### config.mk
export PLATFORM = ihp-sg13g2
export DESIGN_NAME = hazard_scoreboard
export DESIGN_NICKNAME = d
export VERILOG_FILES = /design/src/rtl/hazard_scoreboard.sv
export SDC_FILE = /design/constraint.sdc
export NUM_CORES = 1
export LEC_CHECK = 0
export BUFFER_PORTS_ARGS = -buffer_cell sg13g2_buf_2
export CAP_MARGIN = 20
export CORE_MARGIN = 20
export CORE_UTILIZATION = 56
export DETAILED_ROUTE_END_ITERATION = 8
export GPL_TIMING_DRIVEN = 0
export PLACE_DENSITY = 0.82
export SLEW_MARGIN = 20
export SYNTH_ARGS = -nofsm -noshare
export SYNTH_HDL_FRONTEND = slang
export SYNTH_SLANG_ARGS = --single-unit
### constraint.sdc
create_clock -name clk -period 2.7 [get_ports clk]
set_clock_uncertainty 0.15 [all_clocks]
set_input_delay 0.54 -clock clk [delete_from_list [all_inputs] [get_ports clk]]
set_output_delay 0.54 -clock clk [all_outputs]
set_load 0.005 [all_outputs]
### src/rtl/hazard_scoreboard.sv
// rtl/hazard_scoreboard.sv - EX bypass select, store-data forward, long-op scoreboard and ID stall
module hazard_scoreboard #(
  parameter int NSRC   = 2,
  parameter int NSTAGE = 2,
  parameter int NREG   = 32,
  parameter int RAW    = 5,
  parameter int LATW   = 4,
  parameter int CNTW   = 16,
  localparam int SELW  = $clog2(NSTAGE + 1)
) (
  input  logic                   clk,
  input  logic                   rst,
  input  logic [NSTAGE*RAW-1:0]  stg_rd,
  input  logic [NSTAGE-1:0]      stg_we,
  input  logic [NSRC*RAW-1:0]    ex_rs,
  output logic [NSRC*SELW-1:0]   fwd_sel,
  input  logic [RAW-1:0]         me_rs2,
  input  logic                   me_mem_write,
  output logic                   forward_data,
  input  logic [NSRC*RAW-1:0]    id_rs,
  input  logic [NSRC-1:0]        id_rs_used,
  input  logic [RAW-1:0]         id_rd,
  input  logic                   id_we,
  input  logic                   id_is_long,
  input  logic [RAW-1:0]         ex_rd,
  input  logic                   ex_mem_read,
  input  logic                   long_issue,
  input  logic [RAW-1:0]         long_rd,
  input  logic [LATW-1:0]        long_lat,
  output logic                   long_busy,
  output logic                   long_done,
  output logic [RAW-1:0]         long_done_rd,
  input  logic                   flush,
  output logic                   stall,
  output logic [CNTW-1:0]        stall_cnt
);

  typedef enum logic {S_IDLE, S_BUSY} state_t;

  state_t            state_q, state_d;
  logic [LATW-1:0]   cnt_q, cnt_d;
  logic [RAW-1:0]    rd_q, rd_d;
  logic [NREG-1:0]   pending_q, pending_d;
  logic [CNTW-1:0]   stall_cnt_q, stall_cnt_d;
  logic [LATW-1:0]   lat_load;
  logic              load_use, sb_raw, sb_waw, st_hazard;

  // Bypass select: scan oldest to youngest so the youngest matching stage overrides
  always_comb begin
    fwd_sel = '0;
    for (int i = 0; i < NSRC; i++) begin
      for (int k = NSTAGE - 1; k >= 0; k--) begin
        if (stg_we[k] && (stg_rd[k*RAW +: RAW] != '0) &&
            (stg_rd[k*RAW +: RAW] == ex_rs[i*RAW +: RAW])) begin
          fwd_sel[i*SELW +: SELW] = SELW'(k + 1);
        end
      end
    end
  end

  assign forward_data = stg_we[NSTAGE-1] && (stg_rd[(NSTAGE-1)*RAW +: RAW] != '0) &&
                        (stg_rd[(NSTAGE-1)*RAW +: RAW] == me_rs2) && me_mem_write;

  // Zero latency is treated as one cycle
  assign lat_load = (long_lat == '0) ? '0 : long_lat - LATW'(1);

  // Long-unit tracker next state; done cycle may accept the next issue without a bubble
  always_comb begin
    state_d   = state_q;
    cnt_d     = cnt_q;
    rd_d      = rd_q;
    long_done = 1'b0;
    case (state_q)
      S_IDLE: begin
        if (long_issue) begin
          state_d = S_BUSY;
          cnt_d   = lat_load;
          rd_d    = long_rd;
        end
      end
      S_BUSY: begin
        if (cnt_q == '0) begin
          long_done = 1'b1;
          if (long_issue) begin
            cnt_d = lat_load;
            rd_d  = long_rd;
          end else begin
            state_d = S_IDLE;
          end
        end else begin
          cnt_d = cnt_q - LATW'(1);
        end
      end
      default: state_d = S_IDLE;
    endcase
  end

  assign long_busy    = (state_q == S_BUSY) && (cnt_q != '0);
  assign long_done_rd = long_done ? rd_q : '0;

  // Pending scoreboard: clear on completion first so a same-cycle reissue keeps the bit
  always_comb begin
    pending_d = pending_q;
    if (long_done) pending_d[rd_q] = 1'b0;
    if (long_issue) pending_d[long_rd] = 1'b1;
    pending_d[0] = 1'b0;
  end

  // ID hazard detection; flush kills the ID instruction so it never stalls
  always_comb begin
    load_use = 1'b0;
    sb_raw   = 1'b0;
    for (int i = 0; i < NSRC; i++) begin
      if (id_rs_used[i]) begin
        if (ex_mem_read && (ex_rd != '0) && (ex_rd == id_rs[i*RAW +: RAW])) load_use = 1'b1;
        if ((id_rs[i*RAW +: RAW] != '0) && pending_q[id_rs[i*RAW +: RAW]]) sb_raw = 1'b1;
      end
    end
    sb_waw    = id_we && (id_rd != '0) && pending_q[id_rd];
    st_hazard = id_is_long && long_busy;
    stall     = !flush && (load_use || sb_raw || sb_waw || st_hazard);
  end

  // Saturating stall-cycle counter
  always_comb begin
    stall_cnt_d = stall_cnt_q;
    if (stall && (stall_cnt_q != '1)) stall_cnt_d = stall_cnt_q + CNTW'(1);
  end

  assign stall_cnt = stall_cnt_q;

  // State registers
  always_ff @(posedge clk or posedge rst) begin
    if (rst) begin
      state_q     <= S_IDLE;
      cnt_q       <= '0;
      rd_q        <= '0;
      pending_q   <= '0;
      stall_cnt_q <= '0;
    end else begin
      state_q     <= state_d;
      cnt_q       <= cnt_d;
      rd_q        <= rd_d;
      pending_q   <= pending_d;
      stall_cnt_q <= stall_cnt_d;
    end
  end

endmodule

### ihp-sg13g2_excerpts/config.mk
# From ihp-sg13g2/config.mk (excerpt)
# The design's config.mk overrides what is set with ?=.
export DONT_USE_CELLS += \
sg13g2_lgcp_1 \
sg13g2_sighold \
sg13g2_slgcp_1 \
sg13g2_dfrbp_2
export MIN_ROUTING_LAYER    ?= Metal2
export MAX_ROUTING_LAYER    ?= Metal5
### ihp-sg13g2_excerpts/tech.lef
# From ihp-sg13g2/lef/sg13g2_tech.lef (excerpt)
LAYER Metal1
  TYPE ROUTING ;
  DIRECTION HORIZONTAL ;
  PITCH 0.42 ;
  WIDTH 0.16 ;
END Metal1
LAYER Metal2
  TYPE ROUTING ;
  DIRECTION VERTICAL ;
  PITCH 0.48 ;
  WIDTH 0.20 ;
END Metal2
LAYER Metal3
  TYPE ROUTING ;
  DIRECTION HORIZONTAL ;
  PITCH 0.42 ;
  WIDTH 0.20 ;
END Metal3
LAYER Metal4
  TYPE ROUTING ;
  DIRECTION VERTICAL ;
  PITCH 0.48 ;
  WIDTH 0.20 ;
END Metal4
LAYER Metal5
  TYPE ROUTING ;
  DIRECTION HORIZONTAL ;
  PITCH 0.42 ;
  WIDTH 0.20 ;
END Metal5
# From ihp-sg13g2/lef/sg13g2_stdcell.lef (excerpt)
SITE CoreSite
  CLASS CORE ;
  SIZE 0.48 BY 3.78 ;
END CoreSite
### ihp-sg13g2_excerpts/setRC.tcl
# From ihp-sg13g2/setRC.tcl (excerpt)
# Resistance in kohm and capacitance in pF, per um of wire. Final timing uses extracted values instead.
set_layer_rc -layer Metal2 -resistance 2.53519E-03 -capacitance 1.69121E-04
set_layer_rc -layer Metal3 -resistance 1.54329E-03 -capacitance 1.82832E-04
set_layer_rc -layer Metal4 -resistance 6.31424E-04 -capacitance 1.66454E-04
set_layer_rc -layer Metal5 -resistance 6.84051E-04 -capacitance 8.57431E-05
set_wire_rc -signal -resistance 2.07259E-03 -capacitance 1.73072E-04
set_wire_rc -clock -resistance 2.48603E-03 -capacitance 1.44812E-04
### ihp-sg13g2_excerpts/cells.lib
/* An excerpt, not the whole library; the values are those that the flow read. It holds, for a
   selection of cell families, the type with the most total area after synthesis (run 1). Some cells
   of the worst setup path after layout (run 1) are included. Some of that path's arcs have their
   delay table, with only the index points near the path's slews and loads. Of an arc's conditions,
   only those that set its delay on the path are kept. Everything else is left out. */
/* ihp-sg13g2/lib/sg13g2_stdcell_typ_1p20V_25C.lib */
library (sg13g2_stdcell_typ_1p20V_25C) {
  delay_model : table_lookup;
  capacitive_load_unit (1,pf);
  leakage_power_unit : "1pW";
  time_unit : "1ns";
  voltage_unit : "1V";
  input_threshold_pct_fall : 50;
  input_threshold_pct_rise : 50;
  nom_temperature : 25;
  nom_voltage : 1.2;
  output_threshold_pct_fall : 50;
  output_threshold_pct_rise : 50;
  slew_lower_threshold_pct_fall : 20;
  slew_lower_threshold_pct_rise : 20;
  slew_upper_threshold_pct_fall : 80;
  slew_upper_threshold_pct_rise : 80;
  operating_conditions (sg13g2_stdcell_typ_1p20V_25C) {
    process : 1;
    temperature : 25;
    voltage : 1.2;
  }
  lu_table_template (TIMING_DELAY_7x7ds1) {
    variable_1 : input_net_transition;
    variable_2 : total_output_net_capacitance;
  }
  cell (sg13g2_a22oi_1) {
    area : 10.8486;
    pin (Y) {
      direction : "output";
      function : "!((A1*A2)+(B1*B2))";
      timing () {
        related_pin : "A2";
        timing_sense : negative_unate;
        timing_type : combinational;
        when : "(A1 * B1)";
        cell_rise (TIMING_DELAY_7x7ds1) {
          index_1 ("0.0186, 0.0966");
          index_2 ("0.001, 0.0234");
          values ( \
            "0.0613914, 0.19217", \
            "0.0914372, 0.225951" \
          );
        }
      }
    }
    pin (A1) {
      direction : "input";
      capacitance : 0.00310361;
    }
    pin (A2) {
      direction : "input";
      capacitance : 0.00309569;
    }
    pin (B1) {
      direction : "input";
      capacitance : 0.00303787;
    }
    pin (B2) {
      direction : "input";
      capacitance : 0.00301539;
    }
  }
  cell (sg13g2_buf_16) {
    area : 45.36;
    pin (X) {
      direction : "output";
      function : "A";
      timing () {
        related_pin : "A";
        timing_sense : positive_unate;
        timing_type : combinational;
        cell_rise (TIMING_DELAY_7x7ds1) {
          index_1 ("0.0186, 0.0966");
          index_2 ("0.001, 0.3744");
          values ( \
            "0.0559696, 0.129942", \
            "0.09361, 0.168776" \
          );
        }
      }
    }
    pin (A) {
      direction : "input";
      capacitance : 0.0170499;
    }
  }
  cell (sg13g2_buf_8) {
    area : 23.5872;
    pin (X) {
      direction : "output";
      function : "A";
      timing () {
        related_pin : "A";
        timing_sense : positive_unate;
        timing_type : combinational;
        cell_rise (TIMING_DELAY_7x7ds1) {
          index_1 ("0.0186, 0.0966");
          index_2 ("0.001, 0.1872, 0.312");
          values ( \
            "0.0558704, 0.128711, 0.172578", \
            "0.0936785, 0.167695, 0.211413" \
          );
        }
      }
    }
    pin (A) {
      direction : "input";
      capacitance : 0.00856578;
    }
  }
  cell (sg13g2_dfrbpq_1) {
    area : 48.9888;
    cell_leakage_power : 510.516;
    pin (Q) {
      direction : "output";
      function : "IQ";
    }
    pin (CLK) {
      direction : "input";
      capacitance : 0.00276968;
    }
    pin (D) {
      direction : "input";
      capacitance : 0.00141962;
    }
    pin (RESET_B) {
      direction : "input";
      capacitance : 0.00508666;
    }
    ff (IQ,IQN) {
      clear : "RESET_B'";
      clocked_on : "CLK";
      next_state : "D";
    }
  }
  cell (sg13g2_mux4_1) {
    area : 38.1024;
    cell_leakage_power : 464.975;
    pin (X) {
      direction : "output";
      function : "(A0*(!S0*!S1))+(A1*(S0*!S1))+(A2*(!S0*S1))+(A3*(S0*S1))";
      timing () {
        related_pin : "A3";
        timing_sense : positive_unate;
        timing_type : combinational;
        cell_fall (TIMING_DELAY_7x7ds1) {
          index_1 ("0.0186, 0.0966");
          index_2 ("0.001, 0.0234, 0.039");
          values ( \
            "0.171646, 0.252591, 0.292632", \
            "0.202228, 0.283032, 0.323331" \
          );
        }
      }
    }
    pin (A0) {
      direction : "input";
      capacitance : 0.0027824;
    }
    pin (A1) {
      direction : "input";
      capacitance : 0.00275974;
    }
    pin (A2) {
      direction : "input";
      capacitance : 0.00278105;
    }
    pin (A3) {
      direction : "input";
      capacitance : 0.00284281;
    }
    pin (S0) {
      direction : "input";
      capacitance : 0.00824878;
    }
    pin (S1) {
      direction : "input";
      capacitance : 0.00501805;
    }
  }
  cell (sg13g2_nor4_2) {
    area : 21.7728;
    pin (Y) {
      direction : "output";
      function : "!(A+B+C+D)";
      timing () {
        related_pin : "D";
        timing_sense : negative_unate;
        timing_type : combinational;
        cell_rise (TIMING_DELAY_7x7ds1) {
          index_1 ("0.0186, 0.0966");
          index_2 ("0.001, 0.0468");
          values ( \
            "0.0622659, 0.339914", \
            "0.0865372, 0.365531" \
          );
        }
      }
    }
    pin (A) {
      direction : "input";
      capacitance : 0.00575888;
    }
    pin (B) {
      direction : "input";
      capacitance : 0.00571716;
    }
    pin (C) {
      direction : "input";
      capacitance : 0.00567206;
    }
    pin (D) {
      direction : "input";
      capacitance : 0.00553397;
    }
  }
  cell (sg13g2_o21ai_1) {
    area : 9.072;
    cell_leakage_power : 126.64;
    pin (Y) {
      direction : "output";
      function : "!((A1+A2)*B1)";
    }
    pin (A1) {
      direction : "input";
      capacitance : 0.00337155;
    }
    pin (A2) {
      direction : "input";
      capacitance : 0.0033406;
    }
    pin (B1) {
      direction : "input";
      capacitance : 0.00320963;
    }
  }
  cell (sg13g2_xor2_1) {
    area : 14.5152;
    cell_leakage_power : 184.817;
    pin (X) {
      direction : "output";
      function : "(A^B)";
    }
    pin (A) {
      direction : "input";
      capacitance : 0.00574527;
    }
    pin (B) {
      direction : "input";
      capacitance : 0.00513561;
    }
  }
}
## Word-level counts from Yosys, hierarchy flattened

Cells that the tools add are included.

- Input port bits: 66
- Output and inout bits: 29
- Register bits: 57

- Mux-type cells: 37
- Bitwise operators: 4
- Reduce and logical (&&, ||, !) cells: 34
- Magnitude comparators: 7
- Equal/unequal tests: 9
- $add $sub $neg: 3

Operator list:

| cell | number |
|---|---|
| $mux W32 | 2 |
| $eq A5 B5 Y1 | 7 |
| $and A32 B32 Y32 | 1 |
| $not A32 Y32 | 1 |
| $or A32 B32 Y32 | 1 |
| $lt A5 B6 Y1 const B | 5 |
| $reduce_bool A5 Y1 | 6 |
| $logic_and A1 B1 Y1 | 21 |
| $mux W1 | 17 |
| $add A16 B1 Y16 const B | 1 |
| $ne A16 B16 Y1 const B | 1 |
| $bmux W1 S5 | 3 |
| $mux W5 | 3 |
| $mux W4 | 3 |
| $demux W1 S5 | 2 |
| $ge A5 B1 Y1 const B | 2 |
| $pmux W5 S2 | 1 |
| $logic_not A4 Y1 | 2 |
| $mux W2 | 4 |
| $pmux W4 S2 | 1 |
| $sub A4 B1 Y4 const B | 2 |
| $reduce_bool A4 Y1 | 1 |
| $logic_or A1 B1 Y1 | 3 |
| $ne A2 B1 Y1 const B | 1 |
| 3 further kinds | 3 |

## Logic depth before layout (Yosys ltp)

Gate-level depths: netlist (run 1).

- Depth after elaboration: 12
- Mapped depth: 10
- Depth with buffers taken out: 8

## Worst setup path after synthesis (run 1)

No wires, ideal clock.

- Path kind: in2out
- Start point: in id_rd[0]
- End point: out stall
- Path buffers: 2
- Arrival: 1.661 ns
- Stages: 8
- Required time: 2.010 ns
- Path slack: 0.349 ns
- Cells stage by stage: buf_4 > mux4_1 > mux2_1 > nand4_1 > nand4_1 > nor4_2 > buf_8 > nor2_1

- Cells in the longest elaborated chain, start to end: 6
- Elaborated cells between the ends (all ways): 8
- Classes of those cells: 2 x mux; 6 x reduce/logical

Ends and longest elaborated chain:

| item | RTL line | text |
|---|---|---|
| from (decl) | 22 | `input logic [RAW-1:0] id_rd,` |
| $bmux W1 S5 / $reduce_bool A5 Y1 (equally long branches) | 119 | `sb_waw = id_we && (id_rd != '0) && pending_q[id_rd];` |
| $mux W1 (not written as such) / $logic_and A1 B1 Y1 (equally long branches) | 119 |  |
| $logic_and A1 B1 Y1 * | 119 |  |
| $logic_or A1 B1 Y1 * (2 in a row) | 121 | `stall = !flush && (load_use \|\| sb_raw \|\| sb_waw \|\| st_hazard);` |
| $logic_and A1 B1 Y1 * | 121 |  |
| to (decl) | 34 | `output logic stall,` |

Every way passes the cells marked *; elsewhere a longest branch is shown, timed or not. The select of a mux whose other input is x is not followed.

## Worst setup path in the final report (run 1)

- Start point: in id_rs[5]
- End point: out stall

- Cells in the longest elaborated chain, start to end: 9
- Elaborated cells between the ends (all ways): 14
- Classes of those cells: 1 x eq/ne; 6 x mux; 7 x reduce/logical

Ends and longest elaborated chain:

| item | RTL line | text |
|---|---|---|
| from (decl) | 20 | `input logic [NSRC*RAW-1:0] id_rs,` |
| $bmux W1 S5 | 116 | `if ((id_rs[i*RAW +: RAW] != '0) && pending_q[id_rs[i*RAW +: RAW]]) sb_raw = 1'b1;` |
| $mux W1 (not written as such) | 116 |  |
| $logic_and A1 B1 Y1 | 116 |  |
| $mux W1 | 116 |  |
| $mux W1 | 114 | `if (id_rs_used[i]) begin` |
| $logic_or A1 B1 Y1 * (3 in a row) | 121 |  |
| $logic_and A1 B1 Y1 * | 121 |  |

Marked as above.

## Use of the excerpt's cells after synthesis (run 1)

Instances and area:

| cell type | number | area (µm²) |
|---|---|---|
| dfrbpq_1 | 57 | 2792.4 |
| mux4_1 | 21 | 800.2 |
| o21ai_1 | 73 | 662.3 |
| xor2_1 | 30 | 435.5 |
| a22oi_1 | 7 | 75.9 |
| buf_8 | 3 | 70.8 |
| nor4_2 | 2 | 43.5 |
| types not in the excerpt (26) | 215 | 2248.0 |
| all cells | 408 | 7128.5 |

## Slew, load and delay along the final worst setup path (run 1)

Extracted parasitics: loads include the wires, and delays are computed at the effective capacitance, not at the whole load.

- Path kind: in2out
- Input arrival: 0.5400 ns

Arc by arc:

| cell type | arc | edge in and out | wire delay to the input (ns) | input transition (ns) | fanout | load (pF) | arc delay (ns) |
|---|---|---|---|---|---|---|---|
| buf_2 | A to X | rise to rise | 0.0001 | 0.0001 | 2 | 0.0115 | 0.0632 |
| buf_4 | A to X | rise to rise | 0.0000 | 0.0335 | 3 | 0.0476 | 0.1168 |
| buf_16 | A to X | rise to rise | 0.0003 | 0.0623 | 8 | 0.0793 | 0.0920 |
| mux2_1 | S to X | rise to fall | 0.0008 | 0.0341 | 1 | 0.0056 | 0.1589 |
| mux4_1 | A3 to X | fall to fall | 0.0001 | 0.0422 | 1 | 0.0079 | 0.2058 |
| a22oi_1 | A2 to Y | fall to rise | 0.0001 | 0.0533 | 1 | 0.0048 | 0.0974 |
| a21oi_1 | A1 to Y | rise to fall | 0.0001 | 0.0802 | 1 | 0.0070 | 0.0904 |
| nor4_2 | D to Y | fall to rise | 0.0001 | 0.0670 | 2 | 0.0096 | 0.1294 |
| buf_1 | A to X | rise to rise | 0.0000 | 0.1426 | 1 | 0.0124 | 0.1291 |
| buf_8 | A to X | rise to rise | 0.0002 | 0.0612 | 3 | 0.0170 | 0.0828 |
| buf_2 | A to X | rise to rise | 0.0002 | 0.0238 | 8 | 0.0338 | 0.1086 |
| nor2_1 | B to Y | rise to fall | 0.0004 | 0.0777 | 1 | 0.0038 | 0.0469 |
| buf_2 | A to X | fall to fall | 0.0000 | 0.0444 | 1 | 0.0070 | 0.0812 |

- Arrival: 1.9449 ns
- Required time: 2.0100 ns
- Path slack: 0.0651 ns

==> results of run 1 <==
## per-stage QoR
| step | cells | TNS [ns] |
|---|---|---|
| after floorplan | 408 | 0 |
| after global placement | 490 | 0 |
| after detailed placement | 509 | -0.495 |
| after CTS | 547 | 0 |
| after global routing | 548 | -0.00354 |
| final | 548 | 0 |
## area by class of cell
type	count	area [sq um]
multi-input combinational	309	4000
fill	590	3660
sequential	57	2790
timing repair buffer	116	1060
clock buffer	17	392
buffer	26	269
inverter	16	92.5
clock inverter	7	38.1
## worst max path at each step
| stage | startpoint | to | slack, ns | depth (start not counted) |
|---|---|---|---|---|
| 2_1_floorplan | id_rd[0] | stall | 0.35 | 8 |
| 3_3_place_gp | id_rs[5] | stall | 0.03 | 10 |
| 3_5_place_dp | id_rs[5] | stall | -0.38 | 12 |
| 4_1_cts | id_rs[5] | stall | 0.008 | 12 |
| 5_1_grt | id_rs[5] | stall_cnt[10] | -0.004 | 24 |
| 6_report | id_rs[5] | stall | 0.07 | 13 |
## cell families (layout without fill, tap and decap cells)
logic type,count (synthesis),count (layout)
and+or+nand+nor,134,134
xor gates and xnor gates,47,47
DFF,57,57
buffers and inverters,42,182
muxes,41,41
AOI/OAI and AO/OA,87,87
## power breakdown
part | internal [mW] | switching [mW]
Combinational | 0.501 | 0.451
Clock | 0.453 | 0.250
Sequential | 1.51 | 0.201
## flip-flops by register name (all words and copies together), names as in the netlist
register,cells
pending_q,31
stall_cnt,16
rd_q,5
cnt_q,4
state_q,1
## metal layers
metal / share of wire / GRT usage
Metal3: 0.44 / 0.138
Metal5: 0.00012 / 0
Metal2: 0.54 / 0.243
Metal4: 0.018 / 0
## placed cells by master (no fill, tap or decap), drive strengths merged
cell type / Yosys / final
or3: 2 / 2
nand2b: 13 / 13
xnor2: 17 / 17
nor2: 14 / 14
nor2b: 8 / 8
a22oi: 7 / 7
xor2: 30 / 30
inv: 16 / 23
mux2: 20 / 20
nand2: 22 / 22
mux4: 21 / 21
and4: 2 / 2
nor4: 22 / 22
and2: 9 / 9
or2: 3 / 3
buf: 26 / 159
o21ai: 73 / 73
nand3: 10 / 10
a221oi: 3 / 3
nand4: 11 / 11
nor3: 8 / 8
nand3b: 5 / 5
a21oi: 2 / 2
dfrbpq: 57 / 57
or4: 5 / 5
a21o: 2 / 2
## what timing repair did
action,4_1_cts,5_1_grt
gates resized for setup,6,9
setup buffers,14,1
endpoints found under the setup margin,1,9
pin swaps,1,3
hold endpoints to repair,0,0
==> results.cfg, run 1 <==
[synthesis]
synth_xor_area_frac = 0.0957
synth.most_common_cell = o21ai_1
synth_nets = 474
netlist_area_sq_um = 7130
yosysTopAreaCell = dfrbpq_1
syn_inst = 408
synth_mux_area_frac = 0.163
ys_seq_area_frac = 0.392
yosys.area_share.simple = 0.183
avgSynthCellArea_sq_um = 17.5
synth_comb_area_leader = simple AND/OR/NAND/NOR gates
synth_top_area_frac = 0.392
synth-seq-cells = 57
synth_cell_types = 33
netlist_top_cells_area = dfrbpq_1, mux4_1, o21ai_1
synth_compound_area_frac = 0.116
synth_ff_type = dfrbpq_1
yosysWarnings = 1
synth_common_cells = o21ai_1, dfrbpq_1, xor2_1, nand2_1, mux4_1

[place]
preCtsSetupSlack_ns = -0.378
place.port_buffers = 82
gp_congestion = 0.558
dp_hpwl_um = 12600
place_area_sq_um = 8010

[critical_path]
cp_data_arrival_time_ns = 1.94
start_kind = input port
path_cells = buf_2 > buf_4 > buf_16 > mux2_1 > mux4_1 > a22oi_1 > a21oi_1 > nor4_2 > buf_1 > buf_8 > buf_2 > nor2_1 > buf_2
timing.critical_path.mode_cell = buf_2
cp_slowest_cell = mux4_1
crit_path_end_kind = output pin
cpLargestDelayFamily = buffers and inverters
crit-reg2reg-launch = cnt_q[0]
max_stage_delay_ns = 0.21
worstSetupPathType = input port to output pin
r2r_cells = 23
r2r_end = stall_cnt[14]
worst-path-buf-inv = 7
cp_max_fo = 8
reg2reg_slack_ns = 0.23
required_ns = 2.01

[hold_path]
hold_path.class = register to register
hold_path_end = stall_cnt[5]
hold_depth = 1
holdCritStartpoint = stall_cnt[5]

[cts]
cts_tree = built
cts_sinks = 57
path_clk_slew_ns = 0.03
h-tree-depth = 4
root_buffer = buf_4
cts_buffers = 17
clk_latency_ns = 0.33
cts_hold_buf = 0
clockBufferDepth = 2

[global_route]
antenna_found_initial = 0
grt_max_degree = 17
grt_pass1_wl_um = 24900
overflow = 0
grt_pass1_vias = 3668
grtUsageTotal = 0.0921

[sta]
whs_ns = 0.149
drv_slew = 0
period_minus_slack_ns = 2.63
setup_violations = 0
worstMarginPinSlew_ns = 0.292
fmax_mhz = 380
layout_setup_ws_ns = 0.0651
period_share = 0.976
maxSlewHeadroom = 0.884
finalHoldViolCount = 0
drv_fanout = 1

[final_layout]
syn_to_final_growth_pct = 21.3
final_core_util = 0.702
layout-drive-gt1-share = 0.219
fin_area_sq_um = 8650
nets = 609
diodes = 0

[outcome]
violations = max-fanout violations
outcome = complete, but fails checks

[detailed_routing]
routed-wl-metal3_um = 7050
wl_per_cell_um = 29.4
routed_wl_um = 16100
dr_total_vias = 3674
drtIter0Drc = 208
drt_pre_antenna_iters = 4
detail-route-antenna-nets = 0
metal4_length_um = 296
drt-metal2-wl_um = 8780
post-route-drc-count = 0
vias_per_cell = 6.70

[floorplanning]
taps = 0
die_h_um = 153
row_count = 29
die_w_um = 153
core-area_sq_um = 12300
initial_core_util = 0.579
ios = 95
die-area_sq_um = 23400

[flow_run]
cap_violations = 0

[power]
p_leak_nw = 287
ir_drop_v = 0.00512
finalPower_mw = 3.36
powerDensity_nw_per_um2 = 389
Power figures use the tool's default switching activity.
==> inputs of run 2 (changes only) <==
Settings changed: CORE_UTILIZATION 56 to 57, CTS_BUF_LIST set to sg13g2_buf_2 sg13g2_buf_4 sg13g2_buf_8, PLACE_DENSITY 0.82 to 0.83.
==> run 2 against run 1 <==
  * The run still ends with max-fanout violations unresolved
  * Worst hold slack lost 0.0078 ns
  * Clock power is essentially flat
  * Final cell count shrank 2.9%
  * Total power shrank 0.87%
  * Routed wire length up 0.97%
  * Register-to-register slack better by 0.65 ns
  * Global-route usage increased by 0.32 points
  * Combinational power is 2.9% lower
  * Maximum frequency rose by 0.36%
  * Critical endpoint unchanged
==> results.cfg, run 2 (synthesis gave the netlist of run 1 again) <==
[final_layout]
final_core_util = 0.720
diodes = 0
layout_commonest_cell = buf_2
syn_to_final_growth_pct = 19.0
instances_no_fill = 532
layout_common_cells = buf_2, o21ai_1, dfrbpq_1
layout-drive-gt1-share = 0.218
top_register = pending_q
nFillCells = 562
largest_register_ffs = 31
nets = 593

[critical_path]
max_stage_delay_ns = 0.21
path_cells = buf_2 > buf_4 > buf_8 > mux2_1 > mux4_1 > a22oi_1 > a21oi_1 > nor4_2 > buf_8 > buf_4 > nor2_1 > buf_2
cpLargestDelayFamily = buffers and inverters
reg2reg_slack_ns = 0.88
start_kind = input port
cp_data_arrival_time_ns = 1.94
crit_path_end_kind = output pin
worstSetupPathType = input port to output pin
cp_slowest_cell = nor4_2
required_ns = 2.01
worst-path-buf-inv = 6
cp_max_fo = 8

[cts]
clk_latency_ns = 0.33
cts_sinks = 57
clockBufferDepth = 2
path_clk_slew_ns = 0.03
root_buffer = buf_4
h-tree-depth = 4
cts_tree = built
cts_buffers = 17

[detailed_routing]
dr_total_vias = 3630
top_layer_used = Metal4
post-route-drc-count = 0
routed-wl-metal3_um = 7130
routed_wl_um = 16300
wl_per_cell_um = 30.6
vias_per_cell = 6.82
metal4_length_um = 731
drt_pre_antenna_iters = 4
drtIter0Drc = 199
drt-metal2-wl_um = 8430
detail-route-antenna-nets = 0

[sta]
period_share = 0.972
finalHoldViolCount = 0
fmax_mhz = 381
rsz0062_at_grt = false
period_minus_slack_ns = 2.63
worstMarginPinSlew_ns = 0.274
setup_violations = 0
layout_setup_ws_ns = 0.0746
maxSlewHeadroom = 0.891
drv_fanout = 1
drv_slew = 0

[power]
combPwrFrac = 0.277
pwr-share-seq = 0.512
switching_share = 0.267
finalPower_mw = 3.33
ir_drop_v = 0.00319
powerDensity_nw_per_um2 = 393
p_clk_frac = 0.211
p_leak_nw = 263
p_sw_mw = 0.891
p_int_mw = 2.44

[global_route]
antenna_found_initial = 0
grt_max_degree = 17
grt_pass1_wl_um = 25300
overflow = 0
grt_pass1_vias = 3738
grtUsageTotal = 0.0952

[floorplanning]
initial_core_util = 0.605
die-area_sq_um = 23100
core-area_sq_um = 11800
die_w_um = 152
ios = 95
die_h_um = 152
taps = 0
row_count = 28

[outcome]
outcome = complete, but fails checks
violations = max-fanout violations

[place]
place.port_buffers = 82
preCtsSetupSlack_ns = -0.384
gp_congestion = 0.583
dp.cells = 507
dp_hpwl_um = 12600

[flow_run]
cap_violations = 0

[hold_path]
hold_path.class = register to register
## run 2: cell count changes in the layout (fill, tap and decap cells not counted), sizes merged
cell,change
buf,-16
## run 2: path summary, 6_finish.rpt
check,start,to,depth (start not counted)
setup reg to reg,stall_cnt[1],stall_cnt[13],7
setup / recovery,id_rs[5],stall,12
max in group asynchronous,rst,pending_q[12],4
min in group asynchronous,rst,stall_cnt[9],3
hold reg to reg,stall_cnt[5],stall_cnt[5],1
hold / removal,stall_cnt[5],stall_cnt[5],1
## run 2: worst register-to-register path: cells and delay by family, from the launching register on
kind	cells	stage delay, ns
and+or+nand+nor	6	1.13
DFF	1	0.23
muxes	1	0.20
## run 2: final cells by class
type                            count  area, sq um  share of cell area
Buffer                             26          269              0.0317
Clock inverter                      7         38.1             0.00449
Timing Repair Buffer              100          922               0.109
Sequential cell                    57         2790               0.329
Multi-Input combinational cell    309         3980               0.469
Clock buffer                       17          392              0.0462
Inverter                           16         92.5              0.0109
## run 2: repair_timing
action / 4_1_cts / 5_1_grt
hold buffers: 0 / 0
endpoints found under the hold margin: 0 / 0
setup buffers: 1 / 0
cloned: 0 / 0
pin swaps: 1 / 2
gates resized for setup: 6 / 4
endpoints found under the setup margin: 1 / 1
## run 2: routing by layer
metal / GRT usage / up-vias
Metal5: 0 / -
Metal4: 0.00275 / 0
Metal3: 0.146 / 116
Metal2: 0.244 / 1710
Metal1: - / 1804
## run 2: power groups by stage
| stage | Combinational (mW) | Sequential (mW) | Clock [mW] |
|---|---|---|---|
| after floorplan | 0.642 | 1.64 | 0 |
| after global placement | 0.858 | 1.70 | 0 |
| after detailed placement | 0.903 | 1.71 | 0 |
| after CTS | 0.916 | 1.71 | 0.715 |
| after global routing | 1.01 | 1.74 | 0.754 |
| final | 0.923 | 1.71 | 0.703 |
## run 2: through the flow
stage | TNS (ns) | hold WS [ns] | instance area [sq um]
global placement | 0 | 0.125 | 7870
CTS | 0 | 0.140 | 8450
finish | 0 | 0.141 | 8480
global route | 0 | 0.152 | 8480
floorplan | 0 | 0.122 | 7130
detailed placement | -0.592 | 0.132 | 8000
==> inputs of run 3 (changes only) <==
Settings changed: SETUP_SLACK_MARGIN set to 0.5.
==> run 3 against run 2 <==
  * The flow still finishes with violations (max-fanout violations)
  * Worst hold slack about the same
  * Count of clock-buffer cells in the layout did not move
  * Die area unchanged
  * Combinational power grew 8.0%
  * Routed wire length is 0.97% higher
  * Register-to-register slack worse by 0.69 ns
  * Total power increased by 1.9%
  * Critical path type is now input port to register
==> results.cfg, run 3 (synthesis gave the netlist of run 1 again) <==
[detailed_routing]
top_layer_used = Metal5
drtIter0Drc = 318
wl_per_cell_um = 29.9
dr_total_vias = 3725
drt_pre_antenna_iters = 4
vias_per_cell = 6.77
post-route-drc-count = 0
routed_wl_um = 16400
metal4_length_um = 812
drt-metal2-wl_um = 8410
routed-wl-metal3_um = 7220
detail-route-antenna-nets = 0

[place]
gp_congestion = 0.594
place_area_sq_um = 8120
place.port_buffers = 82
dp_hpwl_um = 12400

[power]
pwr-share-seq = 0.500
p_clk_frac = 0.206
powerDensity_nw_per_um2 = 380
switching_share = 0.266
p_sw_mw = 0.902
ir_drop_v = 0.00425
p_leak_nw = 254
p_int_mw = 2.50
combPwrFrac = 0.293

[critical_path]
required_ns = 2.76
cp_max_fo = 8
timing.critical_path.mode_cell = buf_1
worstSetupPathType = input port to register
crit_start = id_rs[5]
crit_end = stall_cnt[13]
reg2reg_slack_ns = 0.19
r2r_end = stall_cnt[14]
crit_path_end_kind = register
crit-reg2reg-launch = cnt_q[0]
r2r_cells = 23
max_stage_delay_ns = 0.21
cp_slowest_cell = mux4_1
start_kind = input port
path_cells = buf_16 > buf_16 > buf_16 > mux4_1 > nand3b_1 > nand4_1 > a21oi_1 > nor4_2 > buf_1 > buf_2 > buf_2 > buf_1 > buf_1 > buf_1 > buf_1 > buf_1 > buf_1 > buf_1 > buf_1 > buf_1 > buf_2 > buf_8 > nor4_2 > mux2_1
cp_data_arrival_time_ns = 2.65

[floorplanning]
initial_core_util = 0.605
core-area_sq_um = 11800
taps = 0
die_w_um = 152
row_count = 28
ios = 95
die-area_sq_um = 23100
die_h_um = 152

[final_layout]
diodes = 0
layout_common_cells = buf_2, o21ai_1, dfrbpq_1
multi_input_area_sq_um = 4030
nets = 611
fin_area_sq_um = 8950
layout_commonest_cell = buf_2
regArea_sq_um = 2790
layout-drive-gt1-share = 0.235
final_core_util = 0.759
top_register = pending_q
nFillCells = 476
syn_to_final_growth_pct = 25.6
largest_register_ffs = 31

[cts]
cts_tree = built
cts_sinks = 57
h-tree-depth = 4
clk_latency_ns = 0.33
root_buffer = buf_4
path_clk_slew_ns = 0.03
clockBufferDepth = 2
cts_buffers = 17

[global_route]
antenna_found_initial = 0
grtUsageTotal = 0.0955
grt_pass1_wl_um = 25800
overflow = 0
grt_max_degree = 17
grt_pass1_vias = 3843

[sta]
period_share = 0.958
rsz0062_at_grt = true
fmax_mhz = 387
finalHoldViolCount = 0
worstMarginPinSlew_ns = 0.324
maxSlewHeadroom = 0.871
period_minus_slack_ns = 2.59
drv_fanout = 1
setup_violations = 0
drv_slew = 0

[hold_path]
hold_path.class = register to register

[flow_run]
cap_violations = 0

[outcome]
outcome = complete, but fails checks
violations = max-fanout violations
-- run 3: cell count changes in the layout (fill, tap and decap cells not counted), sizes merged --
cell  delta
buf     +18
-- run 3: power by group through the flow --
stage | clock (mW) | sequential, mW | combinational, mW
2_1_floorplan | 0 | 1.64 | 0.650
3_3_place_gp | 0 | 1.69 | 0.865
3_5_place_dp | 0 | 1.71 | 0.907
4_1_cts | 0.708 | 1.70 | 0.969
5_1_grt | 0.741 | 1.73 | 1.08
6_report | 0.701 | 1.70 | 0.997
-- run 3: metal layers --
layer / vias to the layer above / GRT usage
Metal4: 2 / 0.00236
Metal3: 148 / 0.149
Metal1: 1841 / -
Metal2: 1734 / 0.242
Metal5: - / 0
-- run 3: worst max-delay path, delay by kind of cell --
kind | cells | cell delay, ns
compound gates | 1 | 0.11
buf+inv | 17 | 1.17
mux | 2 | 0.40
simple gates | 4 | 0.42
-- run 3: worst min-delay path by stage --
stage | from | to | cells after the start
2_1_floorplan | stall_cnt[3] | stall_cnt[3] | 1
3_3_place_gp | stall_cnt[3] | stall_cnt[3] | 1
3_5_place_dp | stall_cnt[3] | stall_cnt[3] | 1
4_1_cts | stall_cnt[3] | stall_cnt[3] | 1
5_1_grt | stall_cnt[3] | stall_cnt[3] | 1
6_report | stall_cnt[5] | stall_cnt[5] | 1
-- run 3: through the flow --
stage          hold WS [ns]  TNS (ns)  total power [mW]  setup slack (ns)  cells
2_1_floorplan         0.122         0              2.29             0.445    408
3_3_place_gp          0.132         0              2.56             0.101    490
3_5_place_dp          0.131    -0.815              2.62            -0.403    507
4_1_cts               0.145         0              3.37             0.206    549
5_1_grt               0.154         0              3.55            0.0519    550
6_report              0.141         0              3.40             0.113    550
-- run 3: repair_timing --
item | CTS | global route
endpoints found under the setup margin | 8 | 9
pin swaps | 3 | 10
setup buffers | 18 | 1
gates resized for setup | 18 | 11
hold buffers | 0 | 0
gates cloned | 0 | 0
-- run 3: final cells by class --
type,count,area share
Multi-Input combinational cell,309,0.450
Inverter,16,0.0103
Buffer,26,0.0458
Timing Repair Buffer,118,0.134
Sequential cell,57,0.312
Clock inverter,7,0.00426
Clock buffer,17,0.0438
